The PDK used here is ASAP7 with modified .lib files: the timing, capacitance and power values were changed, while the .lef, .gds and wire RC files are unchanged. All results below are for the modified .lib, and differ from what the original PDK gives.

### src/rtl/exe_pkg.sv
// exe_pkg: shared types and helpers for the execute stage
package exe_pkg;
    localparam int XLEN_DEFAULT = 32;

    typedef enum logic [2:0] {
        OC_ALU, OC_BR, OC_JAL, OC_JALR, OC_MD, OC_LD, OC_ST
    } op_class_e;

    // ALU ops occupy 0..9; branch compares share the same field at 10..15
    typedef enum logic [3:0] {
        AC_ADD, AC_SUB, AC_SLL, AC_SLT, AC_SLTU, AC_XOR, AC_SRL, AC_SRA, AC_OR, AC_AND,
        AC_BEQ, AC_BNE, AC_BLT, AC_BGE, AC_BLTU, AC_BGEU
    } alu_ctrl_e;

    typedef enum logic [2:0] {
        MD_MUL, MD_MULH, MD_MULHSU, MD_MULHU, MD_DIV, MD_DIVU, MD_REM, MD_REMU
    } md_op_e;

    typedef enum logic [1:0] {S_IDLE, S_MUL, S_DIV, S_DONE} md_state_e;

    function automatic logic a_signed(input md_op_e op);
        return op inside {MD_MULH, MD_MULHSU, MD_DIV, MD_REM};
    endfunction

    function automatic logic b_signed(input md_op_e op);
        return op inside {MD_MULH, MD_DIV, MD_REM};
    endfunction
endpackage

### src/rtl/muldiv_iter.sv
// muldiv_iter: iterative RV32M multiply/divide unit with start/kill/busy/done handshake
//  start  : request in IDLE (already qualified by valid/class upstream)
//  kill   : abort, back to IDLE next edge; masks busy/done immediately
//  op,a,b : M-ext funct3 and operands, latched on acceptance
//  busy   : stall request (acceptance cycle plus every MUL/DIV cycle)
//  done   : result valid (DONE state), result is zero otherwise
module muldiv_iter
    import exe_pkg::*;
#(
    parameter int XLEN     = 32,
    parameter int DIV_STEP = 1,
    parameter int MUL_CYC  = 2
) (
    input  logic            clk,
    input  logic            rst,
    input  logic            start,
    input  logic            kill,
    input  md_op_e          op,
    input  logic [XLEN-1:0] a,
    input  logic [XLEN-1:0] b,
    output logic            busy,
    output logic            done,
    output logic [XLEN-1:0] result
);
    localparam int CW = $clog2(XLEN / DIV_STEP + MUL_CYC + 1);
    md_state_e state, state_nx;
    md_op_e op_q;
    logic [CW-1:0] cnt;
    logic [XLEN-1:0] a_q, b_q, quo, rem, quo_nx, rem_nx, mag_a, mag_b, q_fix, r_fix, mul_res;
    logic [2*XLEN-1:0] xa, xb, prod;
    logic [XLEN:0] t;
    logic accept;

    assign accept = state == S_IDLE && start && !kill;
    assign mag_a  = (a_signed(op) && a[XLEN-1]) ? -a : a;
    assign mag_b  = (b_signed(op_q) && b_q[XLEN-1]) ? -b_q : b_q;

    // restoring division on magnitudes, DIV_STEP quotient bits per cycle
    always_comb begin
        rem_nx = rem;
        quo_nx = quo;
        t      = '0;
        for (int i = 0; i < DIV_STEP; i++) begin
            t      = {rem_nx, quo_nx[XLEN-1]};
            quo_nx = {quo_nx[XLEN-2:0], t >= {1'b0, mag_b}};
            t      = quo_nx[0] ? t - {1'b0, mag_b} : t;
            rem_nx = t[XLEN-1:0];
        end
    end

    always_comb begin
        state_nx = kill ? S_IDLE
                 : state == S_IDLE ? (start ? (op[2] ? S_DIV : S_MUL) : S_IDLE)
                 : state == S_DONE ? S_IDLE
                 : cnt == '0 ? S_DONE : state;
        busy = ~kill & (state == S_IDLE ? start : state != S_DONE);
        done = ~kill & state == S_DONE;
    end

    // special cases are applied only here so latency never depends on operands
    always_comb begin
        xa      = {{XLEN{a_signed(op_q) & a_q[XLEN-1]}}, a_q};
        xb      = {{XLEN{b_signed(op_q) & b_q[XLEN-1]}}, b_q};
        prod    = xa * xb;
        mul_res = op_q == MD_MUL ? prod[XLEN-1:0] : prod[2*XLEN-1:XLEN];
        q_fix   = b_q == '0 ? '1 : (a_signed(op_q) & (a_q[XLEN-1] ^ b_q[XLEN-1])) ? -quo : quo;
        r_fix   = b_q == '0 ? a_q : (a_signed(op_q) & a_q[XLEN-1]) ? -rem : rem;
        result  = !done ? '0 : !op_q[2] ? mul_res : op_q[1] ? r_fix : q_fix;
    end

    always_ff @(posedge clk or posedge rst) begin
        if (rst) begin
            state <= S_IDLE;
            op_q  <= MD_MUL;
            cnt   <= '0;
            a_q   <= '0;
            b_q   <= '0;
            quo   <= '0;
            rem   <= '0;
        end else begin
            state <= state_nx;
            if (accept) begin
                op_q <= op;
                a_q  <= a;
                b_q  <= b;
                quo  <= mag_a;
                rem  <= '0;
                cnt  <= op[2] ? CW'(XLEN / DIV_STEP - 1) : CW'(MUL_CYC - 1);
            end else if (state == S_MUL || state == S_DIV) begin
                cnt <= cnt - 1'b1;
                quo <= state == S_DIV ? quo_nx : quo;
                rem <= state == S_DIV ? rem_nx : rem;
            end
        end
    end
endmodule

### src/rtl/exe_stage_md.sv
// exe_stage_md: execute stage with forwarding, ALU, branch resolution and iterative mul/div
//  e_*            : ID/EX instruction fields and register-file data
//  fwd_*          : forwarding sources, index 0 youngest
//  e_result/e_store_data/result_valid : to EX/MEM
//  busy           : stall upstream while a mul/div is being accepted or iterated
//  redirect_*     : mispredict flush and correct fetch PC
//  bp_*           : predictor update for control-flow instructions
module exe_stage_md
    import exe_pkg::*;
#(
    parameter int XLEN     = XLEN_DEFAULT,
    parameter int NUM_FWD  = 2,
    parameter int DIV_STEP = 1,
    parameter int MUL_CYC  = 2
) (
    input  logic                    clk,
    input  logic                    rst,
    input  logic                    e_valid,
    input  logic                    kill,
    input  logic [XLEN-1:0]         e_pc,
    input  logic [XLEN-1:0]         e_imm,
    input  logic [4:0]              e_rs1,
    input  logic [4:0]              e_rs2,
    input  logic [XLEN-1:0]         e_rs1_data,
    input  logic [XLEN-1:0]         e_rs2_data,
    input  logic [NUM_FWD-1:0]      fwd_we,
    input  logic [NUM_FWD*5-1:0]    fwd_rd,
    input  logic [NUM_FWD*XLEN-1:0] fwd_data,
    input  logic [2:0]              e_class,
    input  logic [3:0]              e_alu_ctrl,
    input  logic [2:0]              e_md_op,
    input  logic                    e_op1_sel,
    input  logic                    e_op2_sel,
    input  logic                    e_pred_taken,
    input  logic                    e_btb_hit,
    input  logic [XLEN-1:0]         e_btb_target,
    output logic [XLEN-1:0]         e_result,
    output logic [XLEN-1:0]         e_store_data,
    output logic                    result_valid,
    output logic                    busy,
    output logic                    redirect_valid,
    output logic [XLEN-1:0]         redirect_pc,
    output logic                    bp_update_en,
    output logic                    bp_taken,
    output logic [XLEN-1:0]         bp_pc,
    output logic [XLEN-1:0]         bp_target
);
    localparam int SW = $clog2(XLEN);
    op_class_e cls;
    alu_ctrl_e ctrl;
    logic [XLEN-1:0] rs1_v, rs2_v, op1, op2, alu_res, pc4, target, md_res;
    logic fire, is_md, is_jmp, is_cf, cmp, taken, dir_err, tgt_err, md_done;

    assign cls  = op_class_e'(e_class);
    assign ctrl = alu_ctrl_e'(e_alu_ctrl);

    // highest index first so the youngest matching source overwrites older ones
    always_comb begin
        rs1_v = e_rs1_data;
        rs2_v = e_rs2_data;
        for (int i = NUM_FWD - 1; i >= 0; i--) begin
            rs1_v = (fwd_we[i] && fwd_rd[i*5 +: 5] == e_rs1) ? fwd_data[i*XLEN +: XLEN] : rs1_v;
            rs2_v = (fwd_we[i] && fwd_rd[i*5 +: 5] == e_rs2) ? fwd_data[i*XLEN +: XLEN] : rs2_v;
        end
        rs1_v = e_rs1 == '0 ? '0 : rs1_v;
        rs2_v = e_rs2 == '0 ? '0 : rs2_v;
    end

    assign op1 = e_op1_sel ? e_pc : rs1_v;
    assign op2 = e_op2_sel ? e_imm : rs2_v;

    always_comb begin
        alu_res = '0;
        case (ctrl)
            AC_ADD:  alu_res = op1 + op2;
            AC_SUB:  alu_res = op1 - op2;
            AC_SLL:  alu_res = op1 << op2[SW-1:0];
            AC_SLT:  alu_res = XLEN'($signed(op1) < $signed(op2));
            AC_SLTU: alu_res = XLEN'(op1 < op2);
            AC_XOR:  alu_res = op1 ^ op2;
            AC_SRL:  alu_res = op1 >> op2[SW-1:0];
            AC_SRA:  alu_res = $signed(op1) >>> op2[SW-1:0];
            AC_OR:   alu_res = op1 | op2;
            AC_AND:  alu_res = op1 & op2;
            default: alu_res = '0;
        endcase
    end

    always_comb begin
        cmp = ctrl == AC_BEQ  ?  (rs1_v == rs2_v)
            : ctrl == AC_BNE  ?  (rs1_v != rs2_v)
            : ctrl == AC_BLT  ?  ($signed(rs1_v) < $signed(rs2_v))
            : ctrl == AC_BGE  ? !($signed(rs1_v) < $signed(rs2_v))
            : ctrl == AC_BLTU ?  (rs1_v < rs2_v)
            : ctrl == AC_BGEU ? !(rs1_v < rs2_v) : 1'b0;
        fire    = e_valid & ~kill;
        is_md   = cls == OC_MD;
        is_jmp  = cls == OC_JAL || cls == OC_JALR;
        is_cf   = is_jmp || cls == OC_BR;
        taken   = is_jmp | (cls == OC_BR & cmp);
        pc4     = e_pc + XLEN'(4);
        target  = cls == OC_JALR ? (rs1_v + e_imm) & ~XLEN'(1) : e_pc + e_imm;
        // predicted-taken without a BTB hit never left the sequential path
        dir_err = (taken != e_pred_taken) & ~(e_pred_taken & ~e_btb_hit & ~taken);
        tgt_err = taken & e_pred_taken & (~e_btb_hit | e_btb_target != target);
    end

    muldiv_iter #(.XLEN(XLEN), .DIV_STEP(DIV_STEP), .MUL_CYC(MUL_CYC)) u_md (
        .clk    (clk),
        .rst    (rst),
        .start  (fire & is_md),
        .kill   (kill),
        .op     (md_op_e'(e_md_op)),
        .a      (rs1_v),
        .b      (rs2_v),
        .busy   (busy),
        .done   (md_done),
        .result (md_res)
    );

    always_comb begin
        result_valid   = md_done | (fire & ~is_md);
        e_result       = md_done ? md_res : (fire & ~is_md) ? (is_jmp ? pc4 : alu_res) : '0;
        e_store_data   = e_valid ? rs2_v : '0;
        redirect_valid = fire & (dir_err | tgt_err);
        redirect_pc    = redirect_valid ? (taken ? target : pc4) : '0;
        bp_update_en   = fire & is_cf;
        bp_taken       = bp_update_en & taken;
        bp_pc          = bp_update_en ? e_pc : '0;
        bp_target      = bp_update_en ? target : '0;
    end
endmodule
### config.mk
export PLATFORM = asap7
export DESIGN_NAME = exe_stage_md
export DESIGN_NICKNAME = d
export VERILOG_FILES = /design/src/rtl/exe_pkg.sv /design/src/rtl/muldiv_iter.sv /design/src/rtl/exe_stage_md.sv
export SDC_FILE = /design/constraint.sdc
export NUM_CORES = 2
export LEC_CHECK = 0
export ABC_AREA = 1
export BC_NLDM_LIB_FILES = /design/modified/asap7sc7p5t_AO_RVT_FF_nldm_211120.lib /design/modified/asap7sc7p5t_INVBUF_RVT_FF_nldm_220122.lib /design/modified/asap7sc7p5t_OA_RVT_FF_nldm_211120.lib /design/modified/asap7sc7p5t_SIMPLE_RVT_FF_nldm_211120.lib /design/modified/asap7sc7p5t_SEQ_RVT_FF_nldm_220123.lib
export BUFFER_PORTS_ARGS = -buffer_cell BUFx2_ASAP7_75t_R
export CAP_MARGIN = 20
export CORE_MARGIN = 3
export CORE_UTILIZATION = 34
export CORNER = BC
export DETAILED_ROUTE_END_ITERATION = 6
export PLACE_DENSITY = 0.52
export SLEW_MARGIN = 20
export SYNTH_ARGS = -nofsm -noshare
export SYNTH_HDL_FRONTEND = slang
export SYNTH_SLANG_ARGS = --single-unit
### constraint.sdc
# times in ps, capacitances in fF
create_clock -name clk -period 680 [get_ports clk]
set_input_delay 34 -clock clk [delete_from_list [all_inputs] [get_ports clk]]
set_output_delay 34 -clock clk [all_outputs]
set_load 0.5 [all_outputs]
### asap7_excerpts/config.mk
# From asap7/config.mk (excerpt)
# The design's config.mk overrides what is set with ?=.
export DONT_USE_CELLS          = *x1p*_ASAP7* *xp*_ASAP7*
export DONT_USE_CELLS          += SDF* ICG*
export IO_PLACER_H             ?= M4
export IO_PLACER_V             ?= M5
export PLACE_DENSITY ?= 0.60
export MIN_ROUTING_LAYER       ?= M2
export MIN_CLK_ROUTING_LAYER   ?= M4
export MAX_ROUTING_LAYER       ?= M7
### asap7_excerpts/tech.lef
# From asap7/lef/asap7_tech_1x_201209.lef (excerpt)
LAYER M2
  TYPE ROUTING ;
  DIRECTION HORIZONTAL ;
  WIDTH 0.018 ;
  PITCH 0.045 0.036 ;
END M2
LAYER M3
  TYPE ROUTING ;
  DIRECTION VERTICAL ;
  PITCH 0.036 ;
  WIDTH 0.018 ;
END M3
LAYER M4
  TYPE ROUTING ;
  DIRECTION HORIZONTAL ;
  PITCH 0.048 ;
  WIDTH 0.024 ;
END M4
LAYER M5
  TYPE ROUTING ;
  DIRECTION VERTICAL ;
  PITCH 0.048 ;
  WIDTH 0.024 ;
END M5
LAYER M6
  TYPE ROUTING ;
  DIRECTION HORIZONTAL ;
  PITCH 0.064 ;
  WIDTH 0.032 ;
END M6
LAYER M7
  TYPE ROUTING ;
  DIRECTION VERTICAL ;
  PITCH 0.064 ;
  WIDTH 0.032 ;
  TYPE ROUTING ;
  DIRECTION VERTICAL ;
END M7
# From asap7/lef/asap7sc7p5t_28_R_1x_220121a.lef (excerpt)
SITE asap7sc7p5t
  CLASS CORE ;
  SIZE 0.054 BY 0.270 ;
END asap7sc7p5t
### asap7_excerpts/setRC.tcl
# From asap7/setRC.tcl (excerpt)
# kohm/um and fF/um, for estimates until the routed wires are extracted.
set_layer_rc -layer M2 -resistance 4.62311E-02 -capacitance 1.84542E-01
set_layer_rc -layer M3 -resistance 3.63251E-02 -capacitance 1.53955E-01
set_layer_rc -layer M4 -resistance 2.03083E-02 -capacitance 1.89434E-01
set_layer_rc -layer M5 -resistance 1.93005E-02 -capacitance 1.71593E-01
set_layer_rc -layer M6 -resistance 1.18619E-02 -capacitance 1.76146E-01
set_layer_rc -layer M7 -resistance 1.25311E-02 -capacitance 1.47030E-01
set_wire_rc -signal -resistance 3.23151E-02 -capacitance 1.73323E-01
set_wire_rc -clock -resistance 5.13971E-02 -capacitance 1.44549E-01
### asap7_excerpts/modified/cells.lib
/* modified .lib (not the original values) */
/* An excerpt, not the whole library; the values are the modified ones that the flow read. It holds,
   for a selection of cell families, the type with the most instances after synthesis. Some cells of
   the worst setup path after synthesis are included. Delay tables are given for some arcs of that
   path, cut to the rows and columns near its slews and loads. Further tables are examples, with
   their first few index points only. All files have the units and conditions of the first.
   Everything else is left out. */
/* /design/modified/asap7sc7p5t_AO_RVT_FF_nldm_211120.lib (modified) */
library (asap7sc7p5t_AO_RVT_FF_nldm_211120) {
  delay_model : table_lookup;
  capacitive_load_unit (1,ff);
  leakage_power_unit : "1pW";
  time_unit : "1ps";
  voltage_unit : "1V";
  input_threshold_pct_fall : 50;
  input_threshold_pct_rise : 50;
  nom_voltage : 0.77;
  output_threshold_pct_fall : 50;
  output_threshold_pct_rise : 50;
  slew_lower_threshold_pct_fall : 10;
  slew_lower_threshold_pct_rise : 10;
  slew_upper_threshold_pct_fall : 90;
  slew_upper_threshold_pct_rise : 90;
  lu_table_template (delay_template_7x7_x1) {
    variable_1 : input_net_transition;
    variable_2 : total_output_net_capacitance;
  }
  cell (AO21x1_ASAP7_75t_R) {
    area : 0.08748;
    leakage_power () {
      value : 86.936;
    }
    pin (Y) {
      direction : output;
      function : "(A1 * A2) + (B)";
      max_capacitance : 46.08;
    }
    pin (A1) {
      direction : input;
      capacitance : 0.558007;
      rise_capacitance : 0.558007;
      fall_capacitance : 0.550437;
    }
    pin (A2) {
      direction : input;
      capacitance : 0.570756;
      rise_capacitance : 0.570756;
      fall_capacitance : 0.570601;
    }
    pin (B) {
      direction : input;
      capacitance : 0.571017;
      rise_capacitance : 0.564136;
      fall_capacitance : 0.571017;
    }
  }
  cell (AOI21x1_ASAP7_75t_R) {
    area : 0.11664;
    pin (Y) {
      direction : output;
      function : "(!A1 * !B) + (!A2 * !B)";
      max_capacitance : 23.04;
      timing () {
        related_pin : "A2";
        timing_sense : negative_unate;
        timing_type : combinational;
        cell_fall (delay_template_7x7_x1) {
          index_1 ("5, 10");
          index_2 ("0.72, 1.44");
          values ( \
            "5.31806, 6.63328", \
            "6.09763, 7.49104" \
          );
        }
      }
    }
    pin (A1) {
      direction : input;
      capacitance : 1.11581;
      rise_capacitance : 1.10095;
      fall_capacitance : 1.11581;
    }
    pin (A2) {
      direction : input;
      capacitance : 0.980793;
      rise_capacitance : 0.979956;
      fall_capacitance : 0.980793;
    }
    pin (B) {
      direction : input;
      capacitance : 1.11746;
      rise_capacitance : 1.11746;
      fall_capacitance : 1.11522;
    }
  }
}
/* /design/modified/asap7sc7p5t_INVBUF_RVT_FF_nldm_220122.lib (modified) */
library (asap7sc7p5t_INVBUF_RVT_FF_nldm_211120) {
  lu_table_template (delay_template_7x7_x1) {
    variable_1 : input_net_transition;
    variable_2 : total_output_net_capacitance;
  }
  power_lut_template (power_template_7x7_x1) {
    variable_1 : input_transition_time;
    variable_2 : total_output_net_capacitance;
  }
  cell (BUFx2_ASAP7_75t_R) {
    area : 0.0729;
    leakage_power () {
      value : 113.942;
    }
    pin (Y) {
      direction : output;
      function : "A";
      max_capacitance : 92.16;
      timing () {
        related_pin : "A";
        timing_sense : positive_unate;
        timing_type : combinational;
        cell_rise (delay_template_7x7_x1) {
          index_1 ("5, 10, 20, 40");
          index_2 ("2.88, 5.76, 11.52, 23.04");
          values ( \
            "10.7535, 13.6653, 19.1749, 30.0059", \
            "11.8441, 14.7577, 20.2663, 31.0943", \
            "13.7741, 16.6803, 22.1881, 33.0238", \
            "16.4606, 19.3764, 24.9368, 35.7772" \
          );
        }
      }
    }
    pin (A) {
      direction : input;
      capacitance : 0.55396;
      rise_capacitance : 0.55396;
      fall_capacitance : 0.553638;
    }
  }
  cell (INVx1_ASAP7_75t_R) {
    area : 0.04374;
    leakage_power () {
      value : 49.9028;
    }
    pin (Y) {
      direction : output;
      function : "!A";
      max_capacitance : 46.08;
      timing () {
        related_pin : "A";
        timing_sense : negative_unate;
        timing_type : combinational;
        cell_rise (delay_template_7x7_x1) {
          index_1 ("5, 10");
          index_2 ("0.72, 1.44, 2.88");
          values ( \
            "3.4492, 4.76071, 7.32886", \
            "4.43076, 5.87751, 8.43409" \
          );
        }
      }
      internal_power () {
        related_pin : "A";
        rise_power (power_template_7x7_x1) {
          index_1 ("5, 10, 20");
          index_2 ("0.72, 1.44, 2.88");
          values ( \
            "0.148308, 0.152744, 0.156383", \
            "0.142795, 0.145465, 0.148167", \
            "0.144721, 0.145764, 0.146634" \
          );
        }
      }
    }
    pin (A) {
      direction : input;
      capacitance : 0.738413;
      rise_capacitance : 0.738372;
      fall_capacitance : 0.738413;
    }
  }
}
/* /design/modified/asap7sc7p5t_OA_RVT_FF_nldm_211120.lib (modified) */
library (asap7sc7p5t_OA_RVT_FF_nldm_211120) {
  lu_table_template (delay_template_7x7_x1) {
    variable_1 : input_net_transition;
    variable_2 : total_output_net_capacitance;
  }
  cell (OA21x2_ASAP7_75t_R) {
    area : 0.10206;
    leakage_power () {
      value : 153.911;
    }
    pin (Y) {
      direction : output;
      function : "(A1 * B) + (A2 * B)";
      max_capacitance : 92.16;
    }
    pin (A1) {
      direction : input;
      capacitance : 0.711111;
      rise_capacitance : 0.701638;
      fall_capacitance : 0.711111;
    }
    pin (A2) {
      direction : input;
      capacitance : 0.745763;
      rise_capacitance : 0.745763;
      fall_capacitance : 0.745684;
    }
    pin (B) {
      direction : input;
      capacitance : 0.731769;
      rise_capacitance : 0.731769;
      fall_capacitance : 0.72364;
    }
  }
  cell (OAI21x1_ASAP7_75t_R) {
    area : 0.11664;
    pin (Y) {
      direction : output;
      function : "(!A1 * !A2) + (!B)";
      max_capacitance : 46.08;
      timing () {
        related_pin : "A2";
        timing_sense : negative_unate;
        timing_type : combinational;
        cell_rise (delay_template_7x7_x1) {
          index_1 ("5, 10");
          index_2 ("2.88, 5.76, 11.52");
          values ( \
            "12.0066, 18.6786, 31.9659", \
            "13.1146, 19.7961, 33.1029" \
          );
        }
      }
    }
    pin (A1) {
      direction : input;
      capacitance : 1.42509;
      rise_capacitance : 1.42509;
      fall_capacitance : 1.40866;
    }
    pin (A2) {
      direction : input;
      capacitance : 1.24076;
      rise_capacitance : 1.23925;
      fall_capacitance : 1.24076;
    }
    pin (B) {
      direction : input;
      capacitance : 1.58572;
      rise_capacitance : 1.58501;
      fall_capacitance : 1.58572;
    }
  }
}
/* /design/modified/asap7sc7p5t_SIMPLE_RVT_FF_nldm_211120.lib (modified) */
library (asap7sc7p5t_SIMPLE_RVT_FF_nldm_250407) {
  lu_table_template (delay_template_7x7) {
    variable_1 : input_net_transition;
    variable_2 : total_output_net_capacitance;
  }
  power_lut_template (power_template_7x7) {
    variable_1 : input_transition_time;
    variable_2 : total_output_net_capacitance;
  }
  cell (AND2x2_ASAP7_75t_R) {
    area : 0.08748;
    cell_leakage_power : 83.1644;
    leakage_power () {
      value : 83.1644;
    }
    pin (Y) {
      direction : output;
      function : "(A * B)";
      max_capacitance : 92.16;
      timing () {
        related_pin : "A";
        timing_sense : positive_unate;
        timing_type : combinational;
        cell_rise (delay_template_7x7) {
          index_1 ("5, 10, 20");
          index_2 ("1.44, 2.88");
          values ( \
            "9.38227, 10.9888", \
            "10.0085, 11.6135", \
            "11.1261, 12.7396" \
          );
        }
      }
    }
    pin (A) {
      direction : input;
      capacitance : 0.531595;
      rise_capacitance : 0.531595;
      fall_capacitance : 0.520982;
    }
    pin (B) {
      direction : input;
      capacitance : 0.54239;
      rise_capacitance : 0.541571;
      fall_capacitance : 0.54239;
    }
  }
  cell (FAx1_ASAP7_75t_R) {
    area : 0.20412;
    cell_leakage_power : 181.788;
    leakage_power () {
      value : 181.788;
    }
    pin (CON) {
      direction : output;
      function : "(!A * !B) + (!A * !CI) + (!B * !CI)";
      max_capacitance : 46.08;
      timing () {
        related_pin : "A";
        timing_sense : negative_unate;
        timing_type : combinational;
        cell_rise (delay_template_7x7) {
          index_1 ("5, 10");
          index_2 ("0.72, 1.44, 2.88");
          values ( \
            "11.0964, 14.0825, 19.9891", \
            "12.1663, 15.1625, 21.0866" \
          );
        }
      }
      internal_power () {
        related_pin : "CI";
        rise_power (power_template_7x7) {
          index_1 ("5, 10, 20");
          index_2 ("0.72, 1.44, 2.88");
          values ( \
            "0.467951, 0.471174, 0.473547", \
            "0.461064, 0.466118, 0.470483", \
            "0.450229, 0.4576, 0.46475" \
          );
        }
      }
    }
    pin (SN) {
      direction : output;
      function : "(A * B * !CI) + (A * !B * CI) + (!A * B * CI) + (!A * !B * !CI)";
      max_capacitance : 46.08;
    }
    pin (A) {
      direction : input;
      capacitance : 1.94112;
      rise_capacitance : 1.94112;
      fall_capacitance : 1.93933;
    }
    pin (B) {
      direction : input;
      capacitance : 2.12988;
      rise_capacitance : 2.12677;
      fall_capacitance : 2.12988;
    }
    pin (CI) {
      direction : input;
      capacitance : 1.56873;
      rise_capacitance : 1.56659;
      fall_capacitance : 1.56873;
    }
  }
  cell (NAND2x1_ASAP7_75t_R) {
    area : 0.08748;
    cell_leakage_power : 120.488;
    leakage_power () {
      value : 120.488;
    }
    pin (Y) {
      direction : output;
      function : "(!A) + (!B)";
      max_capacitance : 46.08;
      timing () {
        related_pin : "A";
        timing_sense : negative_unate;
        timing_type : combinational;
        cell_rise (delay_template_7x7) {
          index_1 ("5, 10");
          index_2 ("0.72, 1.44, 2.88");
          values ( \
            "6.82435, 8.58634, 12.0114", \
            "8.2667, 10.0392, 13.4876" \
          );
        }
      }
    }
    pin (A) {
      direction : input;
      capacitance : 1.20846;
      rise_capacitance : 1.20846;
      fall_capacitance : 1.17075;
    }
    pin (B) {
      direction : input;
      capacitance : 1.21022;
      rise_capacitance : 1.20841;
      fall_capacitance : 1.21022;
    }
  }
  cell (NOR2x1_ASAP7_75t_R) {
    area : 0.08748;
    cell_leakage_power : 90.3696;
    leakage_power () {
      value : 90.3696;
    }
    pin (Y) {
      direction : output;
      function : "(!A * !B)";
      max_capacitance : 46.08;
      internal_power () {
        related_pin : "B";
        rise_power (power_template_7x7) {
          index_1 ("5, 10");
          index_2 ("0.72, 1.44, 2.88");
          values ( \
            "0.3147, 0.321972, 0.327822", \
            "0.306614, 0.312645, 0.320593" \
          );
        }
      }
    }
    pin (A) {
      direction : input;
      capacitance : 0.980496;
      rise_capacitance : 0.947475;
      fall_capacitance : 0.980496;
    }
    pin (B) {
      direction : input;
      capacitance : 0.993771;
      rise_capacitance : 0.993771;
      fall_capacitance : 0.992007;
    }
  }
  cell (NOR3x1_ASAP7_75t_R) {
    area : 0.16038;
    pin (Y) {
      direction : output;
      function : "(!A * !B * !C)";
      max_capacitance : 46.08;
      timing () {
        related_pin : "A";
        timing_sense : negative_unate;
        timing_type : combinational;
        cell_rise (delay_template_7x7) {
          index_1 ("5, 10, 20");
          index_2 ("0.72, 1.44");
          values ( \
            "3.60201, 4.71024", \
            "4.33357, 5.45665", \
            "5.25782, 6.73624" \
          );
        }
      }
    }
    pin (A) {
      direction : input;
      capacitance : 1.29171;
      rise_capacitance : 1.29171;
      fall_capacitance : 1.28747;
    }
    pin (B) {
      direction : input;
      capacitance : 1.25684;
      rise_capacitance : 1.2125;
      fall_capacitance : 1.25684;
    }
    pin (C) {
      direction : input;
      capacitance : 1.22148;
      rise_capacitance : 1.17231;
      fall_capacitance : 1.22148;
    }
  }
  cell (OR4x1_ASAP7_75t_R) {
    area : 0.10206;
    cell_leakage_power : 74.4362;
    leakage_power () {
      value : 74.4362;
    }
    pin (Y) {
      direction : output;
      function : "(A) + (B) + (C) + (D)";
      max_capacitance : 46.08;
      timing () {
        related_pin : "A";
        timing_sense : positive_unate;
        timing_type : combinational;
        cell_rise (delay_template_7x7) {
          index_1 ("5, 10, 20");
          index_2 ("0.72, 1.44, 2.88");
          values ( \
            "9.76703, 11.7837, 15.5657", \
            "11.1626, 13.1816, 16.9747", \
            "13.0863, 15.1456, 18.971" \
          );
        }
      }
    }
    pin (A) {
      direction : input;
      capacitance : 0.676638;
      rise_capacitance : 0.676638;
      fall_capacitance : 0.675041;
    }
    pin (B) {
      direction : input;
      capacitance : 0.632054;
      rise_capacitance : 0.620208;
      fall_capacitance : 0.632054;
    }
    pin (C) {
      direction : input;
      capacitance : 0.630704;
      rise_capacitance : 0.617656;
      fall_capacitance : 0.630704;
    }
    pin (D) {
      direction : input;
      capacitance : 0.649356;
      rise_capacitance : 0.63517;
      fall_capacitance : 0.649356;
    }
  }
  cell (TIEHIx1_ASAP7_75t_R) {
    area : 0.04374;
    cell_leakage_power : 1.26268;
    leakage_power () {
      value : 1.26268;
    }
    pin (H) {
      direction : output;
      function : "1";
    }
  }
  cell (XOR2x2_ASAP7_75t_R) {
    area : 0.16038;
    cell_leakage_power : 283.896;
    leakage_power () {
      value : 283.896;
    }
    pin (Y) {
      direction : output;
      function : "(A * !B) + (!A * B)";
      max_capacitance : 92.16;
      timing () {
        related_pin : "A";
        timing_sense : non_unate;
        timing_type : combinational;
        cell_rise (delay_template_7x7) {
          index_1 ("5, 10, 20");
          index_2 ("1.44, 2.88, 5.76");
          values ( \
            "17.8379, 19.8343, 23.2327", \
            "18.971, 20.9705, 24.3683", \
            "20.9416, 22.9428, 26.3427" \
          );
        }
      }
    }
    pin (A) {
      direction : input;
      capacitance : 1.12528;
      rise_capacitance : 1.03815;
      fall_capacitance : 1.12528;
    }
    pin (B) {
      direction : input;
      capacitance : 1.22237;
      rise_capacitance : 1.22237;
      fall_capacitance : 1.21498;
    }
  }
}
/* /design/modified/asap7sc7p5t_SEQ_RVT_FF_nldm_220123.lib (modified) */
library (asap7sc7p5t_SEQ_RVT_FF_nldm_220123) {
  lu_table_template (delay_template_7x7) {
    variable_1 : input_net_transition;
    variable_2 : total_output_net_capacitance;
  }
  cell (DFFASRHQNx1_ASAP7_75t_R) {
    area : 0.37908;
    leakage_power () {
      value : 341.301;
    }
    pin (QN) {
      direction : output;
      function : "IQN";
      max_capacitance : 46.08;
      timing () {
        related_pin : "CLK";
        timing_sense : non_unate;
        timing_type : rising_edge;
        cell_fall (delay_template_7x7) {
          index_1 ("5, 10");
          index_2 ("0.72, 1.44, 2.88");
          values ( \
            "22.2787, 24.6688, 28.5215", \
            "23.2133, 25.6065, 29.4596" \
          );
        }
      }
    }
    pin (CLK) {
      direction : input;
      capacitance : 0.568562;
      rise_capacitance : 0.568562;
      fall_capacitance : 0.568343;
    }
    pin (D) {
      direction : input;
      capacitance : 0.704475;
      rise_capacitance : 0.704475;
      fall_capacitance : 0.701177;
    }
    pin (RESETN) {
      direction : input;
      capacitance : 0.907287;
      rise_capacitance : 0.907287;
      fall_capacitance : 0.904342;
    }
    pin (SETN) {
      direction : input;
      capacitance : 1.31584;
      rise_capacitance : 1.31318;
      fall_capacitance : 1.31584;
    }
    ff (IQN,IQNN) {
      clear : "!SETN";
      clocked_on : "CLK";
      next_state : "!D";
      preset : "!RESETN";
    }
  }
}
(results with the modified .lib)
### Word-level counts from Yosys, hierarchy flattened

Index checks and enable logic that the tools add are counted.

| storage, ports and cells | value |
|---|---|
| bits in registers | 139 |
| bits of input ports | 264 |
| output and inout port bits | 165 |
| logic and storage cells | 174 |

| cells by class | value |
|---|---|
| add/subtract/negate cells | 11 |
| multiply operators | 1 |
| order comparisons | 5 |
| eq/ne operators | 39 |
| shifts and indexed selects | 3 |
| multiplexer cells | 50 |
| bitwise gates (word level) | 30 |
| reductions and logical operators | 28 |

Operators by type and width:

| cell | number |
|---|---|
| 2-to-1 mux 32 bit | 33 |
| one-hot mux 32 bit (10 select lines) | 1 |
| < comparator 32 bit | 4 |
| negator 32 bit | 4 |
| adder 32 bit | 3 |
| multiplier 33 x 33 -> 64 bit | 1 |
| != test 32 bit | 2 |
| subtractor 32 bit | 2 |
| greater-or-equal comparator 33 x 32 -> 1 bit | 1 |
| adder 32 x 3 -> 32 bit, second input constant | 1 |
| bitwise AND 32 bit | 1 |
| == test 32 bit | 1 |
| == test 4 bit, second input constant | 8 |
| zero test 32 bit | 1 |
| bitwise OR 32 bit | 1 |
| left shift 32 x 5 -> 32 bit | 1 |
| right shift 32 x 5 -> 32 bit | 1 |
| >>> shifter 32 x 5 -> 32 bit | 1 |
| XOR 32 bit | 1 |
| == test 5 bit | 4 |
| bitwise AND 1 bit | 17 |
| == test 4 x 3 -> 1 bit, second input constant | 4 |
| == test 3 bit, second input constant | 5 |
| == test 3 x 2 -> 1 bit, second input constant | 4 |
| 27 further kinds | 65 |

### Logic depth before layout (Yosys ltp)

| logic depth | value |
|---|---|
| word-level depth | 22 |
| mapped depth | 55 |
| depth with buffers taken out | 51 |

### Modules after synthesis

Synthesis repeated with hierarchy kept, for this count alone.

| second synthesis, totals | value |
|---|---|
| cell total of the unflattened synthesis | 12512 |
| area, all modules | 1229.342 um^2 |

By module, submodules not included:

| module | times used | cells an instance | area an instance (um^2) | seq. area each (um^2) |
|---|---|---|---|---|
| muldiv_iter | 1 | 7695 | 789.274 | 52.692 |
| exe_stage_md | 1 | 4817 | 440.068 | 0.000 |

### Worst setup path before layout

No wires, ideal clock.

| timing | value |
|---|---|
| kind | register to output |
| from | reg u_md.op_q[2] |
| to | out e_result[18] |
| arrival | 600.3 ps |
| required time | 646.0 ps |
| setup slack | 45.7 ps |
| stages on the path, launching flop included | 44 |
| buffers on the path | 6 |
| path through | DFFASRHQNx1 -> BUFx3 -> INVx2 -> NOR2x1 -> OAI21x1 -> NOR2x2 -> INVx3 -> BUFx3 -> BUFx2 -> BUFx2 -> BUFx2 -> BUFx2 -> NOR2x1 -> XOR2x2 -> AO32x1 -> FAx1 -> INVx1 -> FAx1 -> [... 8 more ...] -> INVx1 -> FAx1 -> XNOR2x2 -> NOR2x1 -> INVx1 -> OA21x2 -> INVx1 -> AND2x2 -> INVx1 -> OA211x2 -> INVx1 -> NOR2x1 -> OA21x2 -> XOR2x2 -> AOI21x1 -> NOR3x1 -> NOR2x1 -> INVx1 |

| on the way | value |
|---|---|
| word-level cells in the longest chain between the ends | 8 |
| elaborated cells on any way between the ends | 19 |
| those cells by class | mul: 1; eq/ne: 4; mux: 8; bitwise: 3; reduce/logical: 3 |

Ends and longest elaborated chain:

| element | RTL line | text |
|---|---|---|
| start: declaration | muldiv_iter.sv:27 | `md_op_e op_q;` |
| start signal: assignment | muldiv_iter.sv:83 | `op_q <= op;` |
| parallel branches: the longest is 6 deep, another holds multiplier 33 x 33 -> 64 bit | n/a |  |
| 2-to-1 mux 32 bit (*) | muldiv_iter.sv:68 | `result = !done ? '0 : !op_q[2] ? mul_res : op_q[1] ? r_fix : q_fix;` |
| 2-to-1 mux 32 bit (*) | exe_stage_md.sv:123 | `e_result = md_done ? md_res : (fire & ~is_md) ? (is_jmp ? pc4 : alu_res) : '0;` |
| end: declaration | exe_stage_md.sv:37 | `output logic [XLEN-1:0] e_result,` |

Every way passes the cells marked *.

### Final worst setup path

| timing | value |
|---|---|
| from | reg u_md.b_q[0] |
| to | out e_result[12] |

| on the way | value |
|---|---|
| word-level cells in the longest chain between the ends | 5 |
| elaborated cells on any way between the ends | 8 |
| those cells by class | mul: 1; mux: 6; reduce/logical: 1 |

Ends and longest elaborated chain:

| element | RTL line | text |
|---|---|---|
| start: declaration | muldiv_iter.sv:29 | `logic [XLEN-1:0] a_q, b_q, quo, rem, quo_nx, rem_nx, mag_a, mag_b, q_fix, r_fix, mul_res;` |
| start signal: assignment | muldiv_iter.sv:77 | `b_q <= '0;` |
| start signal: assignment | muldiv_iter.sv:85 | `b_q <= b;` |
| parallel branches: the longest is 3 deep, another holds multiplier 33 x 33 -> 64 bit | n/a |  |
| 2-to-1 mux 32 bit (*) | muldiv_iter.sv:68 |  |
| 2-to-1 mux 32 bit (*) | exe_stage_md.sv:123 |  |

Marked as above.

### The excerpt's cells in the synthesized netlist

Instances and area:

| cell | number | total area (um^2) |
|---|---|---|
| NOR2x1 | 3287 | 287.547 |
| INVx1 | 3273 | 143.161 |
| FAx1 | 1035 | 211.264 |
| XOR2x2 | 530 | 85.001 |
| OA21x2 | 498 | 50.826 |
| BUFx2 | 493 | 35.940 |
| AND2x2 | 374 | 32.718 |
| NOR3x1 | 361 | 57.897 |
| AO21x1 | 320 | 27.994 |
| AOI21x1 | 238 | 27.760 |
| DFFASRHQNx1 | 139 | 52.692 |
| NAND2x1 | 123 | 10.760 |
| OR4x1 | 13 | 1.327 |
| OAI21x1 | 6 | 0.700 |
| TIEHIx1 | 1 | 0.044 |
| other types (35) | 899 | 116.582 |
| all cells | 11590 | 1142.212 |

### Cell delays on the worst setup path before layout

No wires, ideal clock.

| start of the path | value |
|---|---|
| kind | register to output |
| clock arrival at the launching flip-flop | 0.0 ps |

Arc by arc:

| cell | pins | edges | input slew (ps) | load (fF) | cell delay (ps) | arrival at the output (ps) |
|---|---|---|---|---|---|---|
| DFFASRHQNx1 | CLK -> QN | rise -> fall | 0.0 | 0.67 | 21.2 | 21.2 |
| BUFx3 | A -> Y | fall -> fall | 8.5 | 8.06 | 13.9 | 35.1 |
| INVx2 | A -> Y | fall -> rise | 11.7 | 3.63 | 6.7 | 41.8 |
| NOR2x1 | A -> Y | rise -> fall | 8.9 | 1.24 | 5.2 | 47.0 |
| OAI21x1 | A2 -> Y | fall -> rise | 6.1 | 3.07 | 12.7 | 59.6 |
| NOR2x2 | B -> Y | rise -> fall | 24.0 | 8.29 | 10.9 | 70.5 |
| INVx3 | A -> Y | fall -> rise | 14.7 | 4.50 | 6.7 | 77.3 |
| BUFx3 | A -> Y | rise -> rise | 8.5 | 8.54 | 14.0 | 91.3 |
| BUFx2 | A -> Y | rise -> rise | 14.3 | 8.67 | 18.4 | 109.7 |
| BUFx2 | A -> Y | rise -> rise | 20.3 | 9.03 | 19.8 | 129.5 |
| BUFx2 | A -> Y | rise -> rise | 21.1 | 9.50 | 20.4 | 149.9 |
| BUFx2 | A -> Y | rise -> rise | 22.1 | 9.94 | 21.0 | 170.9 |
| [... 20 more ...] | n/a | n/a | n/a | n/a | n/a | n/a |
| INVx1 | A -> Y | fall -> rise | 7.4 | 0.53 | 3.6 | 503.9 |
| AND2x2 | A -> Y | rise -> rise | 3.9 | 0.74 | 8.5 | 512.4 |
| INVx1 | A -> Y | rise -> fall | 4.1 | 0.49 | 2.7 | 515.0 |
| OA211x2 | B -> Y | fall -> fall | 2.7 | 0.74 | 21.3 | 536.4 |
| INVx1 | A -> Y | fall -> rise | 8.6 | 0.95 | 4.6 | 541.0 |
| NOR2x1 | A -> Y | rise -> fall | 5.6 | 2.22 | 6.0 | 546.9 |
| OA21x2 | A1 -> Y | fall -> fall | 8.4 | 2.12 | 17.2 | 564.1 |
| XOR2x2 | A -> Y | fall -> rise | 8.9 | 0.98 | 18.1 | 582.2 |
| AOI21x1 | A2 -> Y | rise -> fall | 5.8 | 1.29 | 6.5 | 588.7 |
| NOR3x1 | A -> Y | fall -> rise | 12.7 | 0.99 | 5.0 | 593.7 |
| NOR2x1 | B -> Y | rise -> fall | 8.0 | 0.74 | 3.6 | 597.4 |
| INVx1 | A -> Y | fall -> rise | 4.4 | 0.50 | 2.9 | 600.3 |

| at the end point | value |
|---|---|
| arrival | 600.3 ps |
| required time | 646.0 ps |
| setup slack | 45.7 ps |

(results with the modified .lib)
==> metrics.txt <==
fraction of layout cells with a size suffix above 1=22.8%; Setup crit end kind=output pin; area overhead of the layout relative to synthesis=6.57%; setup repair after global routing missed its margin=yes; area of the placeable core=3330 sq um; library cell occupying the most area in the post-synthesis netlist=NOR2x1_ASAP7_75t_R; total global-route track usage=11.1%; Setup CP Type=reg2out; result of the run=completed; data arrival time of the critical path=636 ps; average size of a mapped cell=0.0986 sq um; Synth area leaders=NOR2x1_ASAP7_75t_R, FAx1_ASAP7_75t_R, INVx1_ASAP7_75t_R; final core utilization=36.6%; post-synthesis cell count=11600; Port Buf Inserts=428; area of the mapped netlist=1140 sq um; Setup crit start kind=flop; minimum clock period=670 ps; post-synthesis sequential element count=139; required time reported for the critical path endpoint=646 ps; clock network latency to the later pin of the worst-skew pair=46 ps; most frequent cells in the layout=NOR2x1_ASAP7_75t_R, INVx1_ASAP7_75t_R, FAx1_ASAP7_75t_R, XOR2x2_ASAP7_75t_R, OA21x2_ASAP7_75t_R; cell occurring most often along the worst timing path=BUFx3_ASAP7_75t_R; TritonCTS Sinks=139; Antenna Violating Nets Remaining=0; Num CTS Buffers=17; startpoint of the most critical hold path=e_md_op[1]; kind of cell with the highest combined delay on the critical path=buffers and inverters; xor and xnor area share after synthesis=8.95%; Max Fanout on Critical Path=13; Die Wd=64.0 um; adder and majority cell fraction of the synthesized area=19.0%; Bufs and invs on worst path=33; post-detailed-placement half-perimeter wirelength=33800 um; First-pass DRT Iterations=6; post-detailed-placement cell area=1180 sq um; Max Clk Rate=1490 MHz; chip height=64.0 um; Slew Limit Headroom=38.7%; vias post-DR=91100; Boundary Pins=429; count of cell types in the netlist=50; post-synthesis share of cell area spent on and, or, nand and nor gates=38.1%; Via-to-Cell Ratio=7.13; fillcell total=18400; clock transition time at the flip-flop clock pins of the worst setup and hold paths=10 ps; via count of the first global-routing pass=81000; pin count of the biggest net entering global routing=136; worst setup margin=9.57 ps; aggregate global routing overflow=0; buffer cell driving the clock tree root=BUFx16f_ASAP7_75t_R; most common cell after layout, fill and taps aside=NOR2x1_ASAP7_75t_R; WL final=39100 um; Min-Delay Path Class=in2reg; final weighted congestion in routability-driven placement=0.656; first-pass GRT wire length=54600 um; top_reg_cell synth=DFFASRHQNx1_ASAP7_75t_R; pre-CTS worst setup slack=31.0 ps; synthesized-area fraction occupied by ao, oa, aoi and oai cells=12.8%; skew final=13.4 ps; first-iteration detailed-routing DRC count=1258; minimum hold slack=17.2 ps; number of hold violations in the final report=0; main combinational cell family by area after synthesis=simple AND/OR/NAND/NOR gates; num rows=213; share of synthesized flip-flops with an asynchronous set or reset=100%; Max Transition Viols Final=0; wire length per cell=3.06 um; antenna fix cells=0; Total Die Area=4090 sq um; startpoint of the most critical register-to-register path=u_md.op_q[2]; maximum cell stage delay along the critical path=34 ps; final worst-path cycle share=98.6%; number of warning messages in the yosys log=1; Setup Viol. Count Final=0; drt drc=0; Final Net Count=13400; Yosys top cell area share=25.2%; slowest cell on the critical path=DFFASRHQNx1_ASAP7_75t_R; sequential-to-total area share from yosys stat=4.61%; transition time at the pin with the least slew margin=196 ps; CTS tree=built; number of maximum-capacitance violations=0; CP Launch Point=u_md.b_q[0]; CTS Buffer Depth=2; effective utilization at floorplan=34.3%; number of H-tree branching levels=4; Design Area, Final=1220 sq um
[what timing repair did]
| action | 4_1_cts | 5_1_grt |
|---|---|---|
| setup buffers | 69 | 137 |
| hold endpoints to repair | 3 | 0 |
| gates resized for setup | 5 | 32 |
| endpoints found under the setup margin | 23 | 30 |
| cloned | 0 | 2 |
| hold buffers | 2 | 0 |
| pin swaps | 26 | 113 |
[path summary, 6_finish.rpt]
kind	to	slack, ps	cells after the start
setup / recovery	e_result[12]	10	53
max in group asynchronous	u_md.a_q[1]	556	3
min in group asynchronous	u_md.rem[27]	27	3
hold reg to reg	u_md.rem[31]	30	3
hold / removal	u_md.op_q[1]	17	2
setup reg to reg	u_md.rem[9]	171	32
[logic make-up (layout without fill, tap and decap cells)]
kind of cell | count (synthesis) | after routing
buf+inv | 3863 | 4268
compound gates | 1328 | 1328
fa+ha+maj | 1081 | 1081
other cells | 1 | 139
flops | 139 | 139
simple gates | 4541 | 4541
xor+xnor | 637 | 637
[stage by stage]
step                std cells  setup TNS (ps)
finish                  12800               0
global route            12800           -56.1
CTS                     12600               0
detailed placement      12500               0
global placement        12500               0
floorplan               11700               0
[area by class of cell]
type	instances	area (sq um)	share of cell area (%)
multi-input combinational	7587	902	74.1
inverter	3321	146	12.0
timing repair buffer	915	80.4	6.61
sequential	139	52.7	4.33
tap	641	18.7	1.54
clock buffer	17	7.32	0.601
tie	139	6.08	0.499
clock inverter	15	4.18	0.344
[metal layers]
| layer | up-vias | wire length, um | track usage (%) |
|---|---|---|---|
| M4 | 472 | 4060 | 3.05 |
| M5 | 8 | 1180 | 2.12 |
| M2 | 53100 | 13700 | 24.0 |
| M7 | - | 13 | 0.0241 |
| M3 | 5236 | 20100 | 24.3 |
| M1 | 32200 | - | - |
| M6 | 4 | 5 | 0.00149 |
[synthesized netlist by cell type (123+ instances only)]
cell type / count
NOR2x1_ASAP7_75t_R: 3287
INVx1_ASAP7_75t_R: 3273
FAx1_ASAP7_75t_R: 1035
XOR2x2_ASAP7_75t_R: 530
OA21x2_ASAP7_75t_R: 498
BUFx2_ASAP7_75t_R: 493
AND2x2_ASAP7_75t_R: 374
NOR3x1_ASAP7_75t_R: 361
AO21x1_ASAP7_75t_R: 320
AND3x1_ASAP7_75t_R: 249
AOI21x1_ASAP7_75t_R: 238
DFFASRHQNx1_ASAP7_75t_R: 139
NAND2x1_ASAP7_75t_R: 123
[sequential cells by signal (all words and copies together) (netlist names)]
register,cells
u_md.a_q,32
u_md.b_q,32
u_md.quo,32
u_md.rem,32
u_md.cnt,6
u_md.op_q,3
u_md.state,2
[worst register-to-register path: cells and delay by family (launching register included)]
family                   cells  stage delay (ps)
AND/OR/NAND/NOR             17              194
buffers and inverters        6              115
AO/OA/AOI/OAI                6               95
adder cells (fa/ha/maj)      2               43
flip-flops                   1               34
XOR/XNOR                     1               21
Power is left out: the tool's default activity adds up to more than one toggle a clock period on the data nets, which glitch-free logic cannot reach.
